**config.mk**
```make
export PLATFORM = asap7
export DESIGN_NAME = uart_tx
export DESIGN_NICKNAME = d
export VERILOG_FILES = /design/src/rtl/uart_tx.sv
export SDC_FILE = /design/constraint.sdc
export NUM_CORES = 1
export LEC_CHECK = 0
export ABC_AREA = 1
export BUFFER_PORTS_ARGS = -buffer_cell BUFx2_ASAP7_75t_R
export CAP_MARGIN = 15
export CORE_AREA = 0.8 0.8 12.2 7.9
export CORNER = TC
export CTS_BUF_LIST = BUFx16f_ASAP7_75t_R
export DETAILED_ROUTE_END_ITERATION = 8
export DIE_AREA = 0 0 13 8.7
export SKIP_CTS_REPAIR_TIMING = 1
export SLEW_MARGIN = 5
export SYNTH_ARGS = -nofsm -noshare
export SYNTH_HDL_FRONTEND = slang
export SYNTH_SLANG_ARGS = --single-unit
```
**constraint.sdc**
```tcl
# times in ps, capacitances in fF
create_clock -name clk -period 655 [get_ports clk]
set_clock_uncertainty 15 [all_clocks]
set_input_delay 65.5 -clock clk [delete_from_list [all_inputs] [get_ports clk]]
set_output_delay 65.5 -clock clk [all_outputs]
set_load 10 [all_outputs]
```
**src/rtl/uart_tx.sv**
```systemverilog
// UART transmitter: start bit, 8 data bits LSB-first, optional parity, stop bit.
// Each bit is held for a latched, programmable number of clock cycles.
module uart_tx (
    input  logic       clk,
    input  logic       rst,
    input  logic [7:0] P_DATA,
    input  logic       Data_Valid,
    input  logic       PAR_EN,
    input  logic       PAR_TYP,
    input  logic [5:0] prescale,
    output logic       TX_OUT,
    output logic       Busy
);

    typedef enum logic [2:0] {
        StIdle,
        StStart,
        StData,
        StParity,
        StStop
    } state_e;

    state_e      state_q;
    logic [7:0]  data_q;
    logic        par_en_q;
    logic        par_typ_q;
    logic [5:0]  presc_q;
    logic [5:0]  cnt_q;
    logic [2:0]  bit_idx_q;
    logic        tx_out_q;
    logic        busy_q;

    logic        bit_end;
    logic        parity_bit;

    assign bit_end    = (cnt_q == presc_q - 6'd1);
    assign parity_bit = par_typ_q ? ~^data_q : ^data_q;

    always_ff @(posedge clk or negedge rst) begin
        if (!rst) begin
            state_q   <= StIdle;
            data_q    <= 8'd0;
            par_en_q  <= 1'b0;
            par_typ_q <= 1'b0;
            presc_q   <= 6'd0;
            cnt_q     <= 6'd0;
            bit_idx_q <= 3'd0;
            tx_out_q  <= 1'b1;
            busy_q    <= 1'b0;
        end else begin
            unique case (state_q)
                StIdle: begin
                    tx_out_q <= 1'b1;
                    busy_q   <= 1'b0;
                    if (Data_Valid) begin
                        data_q    <= P_DATA;
                        par_en_q  <= PAR_EN;
                        par_typ_q <= PAR_TYP;
                        // A prescale of 0 would never reach a bit boundary.
                        presc_q   <= (prescale == 6'd0) ? 6'd1 : prescale;
                        cnt_q     <= 6'd0;
                        bit_idx_q <= 3'd0;
                        tx_out_q  <= 1'b0;
                        busy_q    <= 1'b1;
                        state_q   <= StStart;
                    end
                end
                StStart: begin
                    if (bit_end) begin
                        cnt_q     <= 6'd0;
                        bit_idx_q <= 3'd0;
                        tx_out_q  <= data_q[0];
                        state_q   <= StData;
                    end else begin
                        cnt_q <= cnt_q + 6'd1;
                    end
                end
                StData: begin
                    if (bit_end) begin
                        cnt_q <= 6'd0;
                        if (bit_idx_q == 3'd7) begin
                            if (par_en_q) begin
                                tx_out_q <= parity_bit;
                                state_q  <= StParity;
                            end else begin
                                tx_out_q <= 1'b1;
                                state_q  <= StStop;
                            end
                        end else begin
                            bit_idx_q <= bit_idx_q + 3'd1;
                            tx_out_q  <= data_q[bit_idx_q + 3'd1];
                        end
                    end else begin
                        cnt_q <= cnt_q + 6'd1;
                    end
                end
                StParity: begin
                    if (bit_end) begin
                        cnt_q    <= 6'd0;
                        tx_out_q <= 1'b1;
                        state_q  <= StStop;
                    end else begin
                        cnt_q <= cnt_q + 6'd1;
                    end
                end
                StStop: begin
                    if (bit_end) begin
                        cnt_q    <= 6'd0;
                        tx_out_q <= 1'b1;
                        busy_q   <= 1'b0;
                        state_q  <= StIdle;
                    end else begin
                        cnt_q <= cnt_q + 6'd1;
                    end
                end
                default: begin
                    state_q  <= StIdle;
                    tx_out_q <= 1'b1;
                    busy_q   <= 1'b0;
                end
            endcase
        end
    end

    assign TX_OUT = tx_out_q;
    assign Busy   = busy_q;

endmodule

```
==> impl_metrics.py, run 1 <==
metrics = {
    "finish": {
        "nNetsFinal": 316,
        "drive_above_1_share": 0.236,
        "n_fill_cell": 405,
        "n_antenna_cell": 0,
        "fin_cells": 349,
        "area_growth_pct": 16.3,
    },
    "power": {
        "p_int_mw": 0.249,
        "clockPowerShare": 0.169,
        "combPwrFrac": 0.589,
        "cellLeakagePower_nw": 25.4,
        "netSwitchingFraction": 0.465,
        "power_density_nw_per_um2": 12300,
        "seq_power_share": 0.242,
        "switchingPower_mw": 0.216,
        "vdd_drop_max_mv": 2.81,
    },
    "drt": {
        "first_pass_iters": 2,
        "wirelength_um": 583,
        "wl_m2_um": 301,
        "dr_wl_m3_um": 223,
        "vias": 2123,
        "wl_m4_um": 49,
        "viasPerCell": 6.08,
        "drt_iter0_markers": 54,
        "wl_per_cell_um": 1.67,
        "ant_nets": 0,
        "drc_errors": 0,
    },
    "critical_path": {
        "r2r-end": "bit_idx_q[1]",
        "r2r_slack_ps": 237,
        "r2r_start": "state_q[0]",
        "crit_required_ps": 660,
        "crit_path_top_delay_cell": "DFFASRHQNx1",
        "arrival_ps": 424,
        "cp_cell_sequence": "NAND2x2 > NOR2x2 > NAND2x1 > INVx1 > NOR2x1 > NOR2x2 > INVx4 > OAI21x1 > NAND2x2",
        "start_kind": "flip-flop",
        "critPathKind": "reg2reg",
        "ff2ff_path_depth": 9,
        "end_kind": "flip-flop",
        "crit_path_max_incr_delay_ps": 74,
        "cp_max_fo": 17,
    },
    "timing": {
        "max_clock_freq_ghz": 2.39,
        "fin_crit_ps": 418,
        "worst_pin_slew_ps": 139,
        "fin_crit_sh": 0.639,
        "slew_headroom": 0.566,
        "finalHoldViolCount": 0,
        "fin_setup_tns_ps": 0,
        "slew_viol_final": 0,
        "fin_hold_ws_ps": 33.0,
        "setup_violations": 0,
        "rsz0062_at_grt": "false",
    },
    "logic_synthesis": {
        "syn_inst": 247,
        "netlist.top_cell.by_area": "DFFASRHQNx1",
        "synth_area_leaders": "DFFASRHQNx1 (35%), NOR2x1 (7.0%), NAND2x1 (6.7%)",
        "netlist_area_um2": 32.4,
        "ys_warn_count": 1,
        "ys_seq_elements": 30,
        "synth_seq_area_share": 0.351,
        "avgSynthCellArea_um2": 0.131,
        "synth_top_area_frac": 0.351,
        "yosys-top-cells-count": "INVx1 (34), DFFASRHQNx1 (30), NOR2x1 (26), NAND2x1 (25), AO21x1 (24)",
        "async_flop_share": 1.00,
        "yosysMostFrequentCell": "INVx1",
        "yosys_most_used_dff": "DFFASRHQNx1",
        "yosysUniqueCellTypes": 32,
    },
    "die": {
        "die_x_um": 13,
        "ioPinCount": 21,
        "core.rowCount": 26,
        "start_util": 0.408,
        "die-area_um2": 113,
        "coreArea_um2": 79.6,
        "die_h_um": 8.70,
    },
    "min_path": {
        "worstHoldPathCells": 2,
        "hold_end": "data_q[2]",
        "hold_class": "in2reg",
        "min_from": "P_DATA[2]",
    },
    "clocking": {
        "clock_latency_ps": 41,
        "clk_pin_slew_ps": 10,
        "cts_buffers": 5,
        "cts_max_level": 2,
        "clock_path_buffers": 2,
        "cts_root_buf": "BUFx16f",
        "cts_tree": "done",
        "cts.sinks": 30,
    },
    "placed_design": {
        "placedCellCount": 342,
        "routabilityCongestion": 0.569,
        "post-dp-hpwl_um": 462,
        "portBuffers": 20,
    },
    "global_route": {
        "gr-total-overflow": 0,
        "grt_pass1_wl_um": 939,
        "grt_pass1_vias": 1880,
        "grtUsageTotal": 0.0683,
        "grt_max_degree": 31,
    },
    "flow_run": {
        "cap_violations": 0,
    },
    "outcome": {
        "status": "complete, no violations",
    },
}
## layer usage
layer	share of wire	global-route usage	up-vias
M5	0.015	0.0170	0
M6	0	0	0
M1	-	-	853
M7	0	0	-
M4	0.084	0.0316	15
M3	0.38	0.0991	83
M2	0.52	0.193	1172
## power groups by stage
stage | combinational (mW) | clock, mW | sequential (mW)
2_1_floorplan | 0.264 | 0 | 0.105
3_3_place_gp | 0.274 | 0 | 0.113
3_5_place_dp | 0.275 | 0 | 0.113
4_1_cts | 0.275 | 0.0793 | 0.112
5_1_grt | 0.290 | 0.0810 | 0.115
6_report | 0.274 | 0.0783 | 0.112
## cell type report
class,instances,area (um2),area share
clock buffers,5,1.60,0.0425
clock inverters,2,0.131,0.00348
inverters,38,1.78,0.0472
multi-input cells,172,18.5,0.492
flip-flops and latches,30,11.4,0.302
well taps,52,1.52,0.0402
tie cells,30,1.31,0.0348
repair buffers,20,1.46,0.0387
## sequential cells by signal, summed over array words and instances (netlist names)
register and cells:
TX_OUT 1, par_typ_q 1, data_q 8, par_en_q 1, Busy 1, state_q 3, bit_idx_q 3, presc_q 6
cnt_q 6
## kinds of logic after synthesis
logic type | count (synthesis) | share of synthesized area
XOR/XNOR | 15 | 0.0755
flip-flops | 30 | 0.351
AND/OR/NAND/NOR | 102 | 0.320
buffers and inverters | 44 | 0.0764
AO/OA/AOI/OAI | 55 | 0.176
other | 1 | 0.00135
## per-stage QoR
| step | instance area (um2) | power [mW] | setup WS (ps) | utilization |
|---|---|---|---|---|
| floorplan | 33.7 | 0.368 | 363 | - |
| global placement | 36.0 | 0.387 | 249 | 0.452 |
| detailed placement | 36.0 | 0.388 | 240 | 0.452 |
| CTS | 37.7 | 0.467 | 240 | 0.474 |
| global route | 37.7 | 0.485 | 218 | 0.474 |
| finish | 37.7 | 0.465 | 237 | 0.474 |
## worst max path at each step
stage	startpoint	to	cells after the start
4_1_cts	state_q[0]	bit_idx_q[1]	9
6_report	state_q[0]	bit_idx_q[1]	9
3_5_place_dp	state_q[0]	bit_idx_q[1]	9
5_1_grt	state_q[0]	bit_idx_q[1]	9
2_1_floorplan	presc_q[1]	bit_idx_q[1]	11
3_3_place_gp	state_q[0]	bit_idx_q[0]	9
## cell usage in the layout (no fill, tap or decap), types with 2 or more instances in the layout
| cell | count |
|---|---|
| BUFx16f | 5 |
| AOI21x1 | 8 |
| BUFx2 | 20 |
| AND3x1 | 13 |
| NAND2x1 | 25 |
| INVx4 | 2 |
| XOR2x1 | 2 |
| XNOR2x2 | 3 |
| INVx2 | 3 |
| XOR2x2 | 9 |
| NOR3x1 | 2 |
| TIEHIx1 | 30 |
| NOR2x2 | 3 |
| NAND2x2 | 10 |
| AND2x2 | 7 |
| OAI21x1 | 17 |
| AO21x1 | 24 |
| OR3x1 | 5 |
| OA21x2 | 2 |
| DFFASRHQNx1 | 30 |
| NAND3x1 | 6 |
| OR5x1 | 2 |
| NOR2x1 | 26 |
| INVx1 | 34 |
| OA211x2 | 2 |
## worst max-delay path, delay by kind of cell, from the launching register on
kind,cells,cell delay (ps)
and+or+nand+nor,6,206
DFF,1,73
buffers and inverters,2,81
AOI/OAI and AO/OA,1,14
No activity file was read; power rests on OpenSTA's default activity.
==> inputs of run 2 (changes only) <==
- clock period: 655 -> 430 ps (I/O delays scaled with it)
==> impl_metrics.py, run 2 (synthesized netlist as in run 1, its figures left out) <==
metrics = {
    "power": {
        "total_power_mw": 0.708,
        "vdd_drop_max_mv": 3.73,
        "power_density_nw_per_um2": 18700,
        "cellLeakagePower_nw": 25.6,
    },
    "finish": {
        "largest_register_ffs": 8,
        "top_regs": "data_q: 8 flops, cnt_q: 6 flops, presc_q: 6 flops",
        "nNetsFinal": 318,
        "final_common_cell": "INVx1",
        "area_growth_pct": 16.6,
        "n_antenna_cell": 0,
        "final_cell_mix": "INVx1 (34), DFFASRHQNx1 (30), TIEHIx1 (30), NOR2x1 (26), NAND2x1 (25)",
        "finalInstanceArea_um2": 37.8,
        "drive_above_1_share": 0.238,
        "regMostFlops": "data_q",
        "n_fill_cell": 408,
    },
    "die": {
        "die_x_um": 13,
        "die-area_um2": 113,
        "ioPinCount": 21,
        "core.rowCount": 26,
        "start_util": 0.408,
        "die_h_um": 8.70,
        "coreArea_um2": 79.6,
    },
    "drt": {
        "wl_per_cell_um": 1.61,
        "vias": 2159,
        "wl_m4_um": 45,
        "wl_m2_um": 299,
        "first_pass_iters": 2,
        "drc_errors": 0,
        "ant_nets": 0,
        "drt_iter0_markers": 48,
        "wirelength_um": 564,
        "viasPerCell": 6.17,
        "dr_wl_m3_um": 210,
    },
    "critical_path": {
        "cp_max_fo": 7,
        "crit_required_ps": 436,
        "start_kind": "flip-flop",
        "end_kind": "flip-flop",
        "critPathKind": "reg2reg",
        "r2r_slack_ps": 102,
        "critical_path.startpoint": "presc_q[1]",
        "arrival_ps": 333,
        "r2r_start": "presc_q[1]",
    },
    "clocking": {
        "clock_latency_ps": 40,
        "cts_tree": "done",
        "clk_pin_slew_ps": 10,
        "clock_path_buffers": 2,
        "cts_root_buf": "BUFx16f",
        "cts.sinks": 30,
        "cts_buffers": 5,
        "cts_max_level": 2,
    },
    "flow_run": {
        "cap_violations": 0,
    },
    "timing": {
        "worst_pin_slew_ps": 140,
        "setup_violations": 0,
        "fin_setup_tns_ps": 0,
        "slew_viol_final": 0,
        "fin_crit_ps": 328,
        "fin_crit_sh": 0.762,
        "rsz0062_at_grt": "false",
        "slew_headroom": 0.563,
        "max_clock_freq_ghz": 3.05,
        "finalHoldViolCount": 0,
    },
    "placed_design": {
        "routabilityCongestion": 0.588,
        "portBuffers": 20,
        "post-dp-hpwl_um": 445,
        "placed_area_um2": 36.2,
    },
    "global_route": {
        "grt_pass1_wl_um": 927,
        "grt_pass1_vias": 1923,
        "grtUsageTotal": 0.0675,
        "gr-total-overflow": 0,
        "grt_max_degree": 31,
    },
    "outcome": {
        "status": "complete, no violations",
    },
    "min_path": {
        "hold_class": "in2reg",
        "min_from": "P_DATA[2]",
    },
}
==> run 2: cell type report <==
| cell class | count | area (um2) | share of cell area |
|---|---|---|---|
| tie cells | 30 | 1.31 | 0.0347 |
| clock buffers | 5 | 1.60 | 0.0424 |
| repair buffers | 22 | 1.63 | 0.0432 |
| clock inverters | 1 | 0.0583 | 0.00154 |
| multi-input cells | 172 | 18.5 | 0.490 |
| inverters | 38 | 1.78 | 0.0470 |
| flip-flops and latches | 30 | 11.4 | 0.301 |
| well taps | 52 | 1.52 | 0.0401 |
==> run 2: metal layers <==
layer | share of wire | track usage
M7 | 0 | 0
M2 | 0.53 | 0.190
M4 | 0.080 | 0.0316
M3 | 0.37 | 0.0980
M5 | 0.014 | 0.0166
M6 | 0 | 0
==> run 2: power by group <==
group | switching [mW] | internal (mW)
sequential | 0.0446 | 0.127
clock | 0.0353 | 0.0805
combinational | 0.248 | 0.173
==> run 2: final timing paths <==
path,endpoint,depth (start not counted)
setup / recovery,bit_idx_q[0],10
hold / removal,data_q[2],2
setup reg to reg,bit_idx_q[0],10
hold reg to reg,bit_idx_q[2],3
max in group asynchronous,TX_OUT,1
min in group asynchronous,cnt_q[0],1
==> run 2: critical path, stage by stage, from the launching register on <==
cell	delay [ps]
DFFASRHQNx1	96
NAND2x2	32
NOR2x1	25
AOI21x1	17
NAND2x1	15
AND2x2	29
NAND2x2	18
NAND2x2	19
INVx4	13
OAI21x1	14
NAND2x2	13
==> run 2: metrics by stage <==
step                 util  cells  setup WS (ps)  hold WS, ps
global route        0.475    350           91.0         9.43
finish              0.475    350            102         9.92
detailed placement  0.454    344            102         53.2
CTS                 0.475    350            102         9.70
floorplan               -    276            138         1.33
global placement    0.454    344            105         53.1
==> inputs of run 3 (changes only) <==
- clock period: 430 -> 290 ps (I/O delays scaled with it)
==> impl_metrics.py, run 3 (synthesized netlist as in run 1, its figures left out) <==
metrics = {
    "outcome": {
        "status": "complete, but fails checks",
        "violations": "hold timing, setup timing",
    },
    "clocking": {
        "clock_path_buffers": 2,
        "cts_root_buf": "BUFx16f",
        "cts.sinks": 30,
        "cts_max_level": 2,
        "clock_latency_ps": 40,
        "cts_buffers": 5,
        "cts_tree": "done",
        "clk_pin_slew_ps": 9,
    },
    "die": {
        "die-area_um2": 113,
        "ioPinCount": 21,
        "coreArea_um2": 79.6,
        "start_util": 0.408,
        "die_h_um": 8.70,
        "core.rowCount": 26,
        "die_x_um": 13,
    },
    "critical_path": {
        "arrival_ps": 304,
        "crit_required_ps": 294,
        "critPathKind": "reg2reg",
        "end_kind": "flip-flop",
        "start_kind": "flip-flop",
        "cp_max_fo": 3,
    },
    "drt": {
        "wl_per_cell_um": 1.47,
        "ant_nets": 0,
        "wirelength_um": 566,
        "drc_errors": 0,
        "vias": 2256,
        "first_pass_iters": 4,
        "drt_iter0_markers": 30,
        "viasPerCell": 5.88,
    },
    "finish": {
        "regMostFlops": "data_q",
        "nNetsFinal": 350,
        "final_cell_mix": "INVx1 (35), DFFASRHQNx1 (30), TIEHIx1 (30), BUFx3 (27), NOR2x1 (26)",
        "regArea_um2": 11.4,
        "n_antenna_cell": 0,
        "fin_cells": 384,
        "finalInstanceArea_um2": 40.8,
        "drive_above_1_share": 0.313,
        "multiInputGateArea_um2": 18.5,
        "final_common_cell": "INVx1",
        "largest_register_ffs": 8,
        "n_fill_cell": 463,
        "area_growth_pct": 25.9,
        "final_core_util": 0.513,
        "top_regs": "data_q: 8 flops, cnt_q: 6 flops, presc_q: 6 flops",
    },
    "timing": {
        "fin_ws_ps": -9.22,
        "fin_crit_sh": 1.03,
        "max_clock_freq_ghz": 3.34,
        "slew_headroom": 0.573,
        "fin_crit_ps": 299,
        "rsz0062_at_grt": "true",
        "fin_setup_tns_ps": -59.7,
        "finalHoldViolCount": 6,
        "fin_hold_ws_ps": -1.40,
        "worst_pin_slew_ps": 137,
        "setup_violations": 9,
        "slew_viol_final": 0,
    },
    "placed_design": {
        "post-dp-hpwl_um": 463,
        "routabilityCongestion": 0.564,
        "place_ws_ps": -6.36,
        "portBuffers": 20,
        "placedCellCount": 370,
        "placed_area_um2": 38.6,
    },
    "power": {
        "vdd_drop_max_mv": 6.71,
        "cellLeakagePower_nw": 30.1,
        "total_power_mw": 1.13,
        "power_density_nw_per_um2": 27800,
    },
    "global_route": {
        "grt_pass1_vias": 2012,
        "grtUsageTotal": 0.0695,
        "gr-total-overflow": 0,
        "grt_pass1_wl_um": 951,
        "grt_max_degree": 31,
    },
    "flow_run": {
        "cap_violations": 0,
    },
    "min_path": {
        "hold_class": "in2async",
    },
}
run 3: changes by cell type in the layout (fill, tap and decap cells not counted), sizes merged:
cell  before  now
BUF       27   59
INV       39   41
run 3: worst max-delay path: stages (launching register included):
cell and delay, ps:
DFFASRHQNx1 66, BUFx3 28, AOI21x1 21, BUFx3 23, OAI21x1 9, NAND2x1 19
NAND3x1 16, OAI21x1 24, OAI21x1 21, BUFx3 24, OAI21x1 11
run 3: power breakdown:
group	leakage [nW]	switching [mW]	internal, mW	total, mW
clock	2.69	0.0555	0.121	0.176
sequential	4.91	0.0394	0.188	0.227
combinational	22.5	0.408	0.323	0.731
total	30.1	0.503	0.631	1.13
run 3: worst paths after layout:
kind | start | to | slack [ps] | cells after the start
hold reg to reg | presc_q[0] | presc_q[0] | 59 | 2
setup reg to reg | presc_q[2] | state_q[2] | -9 | 10
setup / recovery | presc_q[2] | state_q[2] | -9 | 10
max in group asynchronous | rst | TX_OUT | 201 | 1
hold / removal | rst | cnt_q[1] | -1 | 1
min in group clk | P_DATA[3] | data_q[3] | 8 | 3
run 3: metal layers:
layer	GRT usage	routed length, um	vias up
M5	0.0193	10	0
M3	0.100	211	93
M2	0.199	296	1231
M1	-	-	921
M6	0	0	0
M7	0	0	-
M4	0.0273	47	11
run 3: layout make-up:
type,instances,share of cell area
multi-input combinational,172,0.454
sequential,30,0.278
timing repair buffer,54,0.111
inverter,38,0.0436
clock buffer,5,0.0393
tap,52,0.0371
tie,30,0.0321
clock inverter,3,0.00393
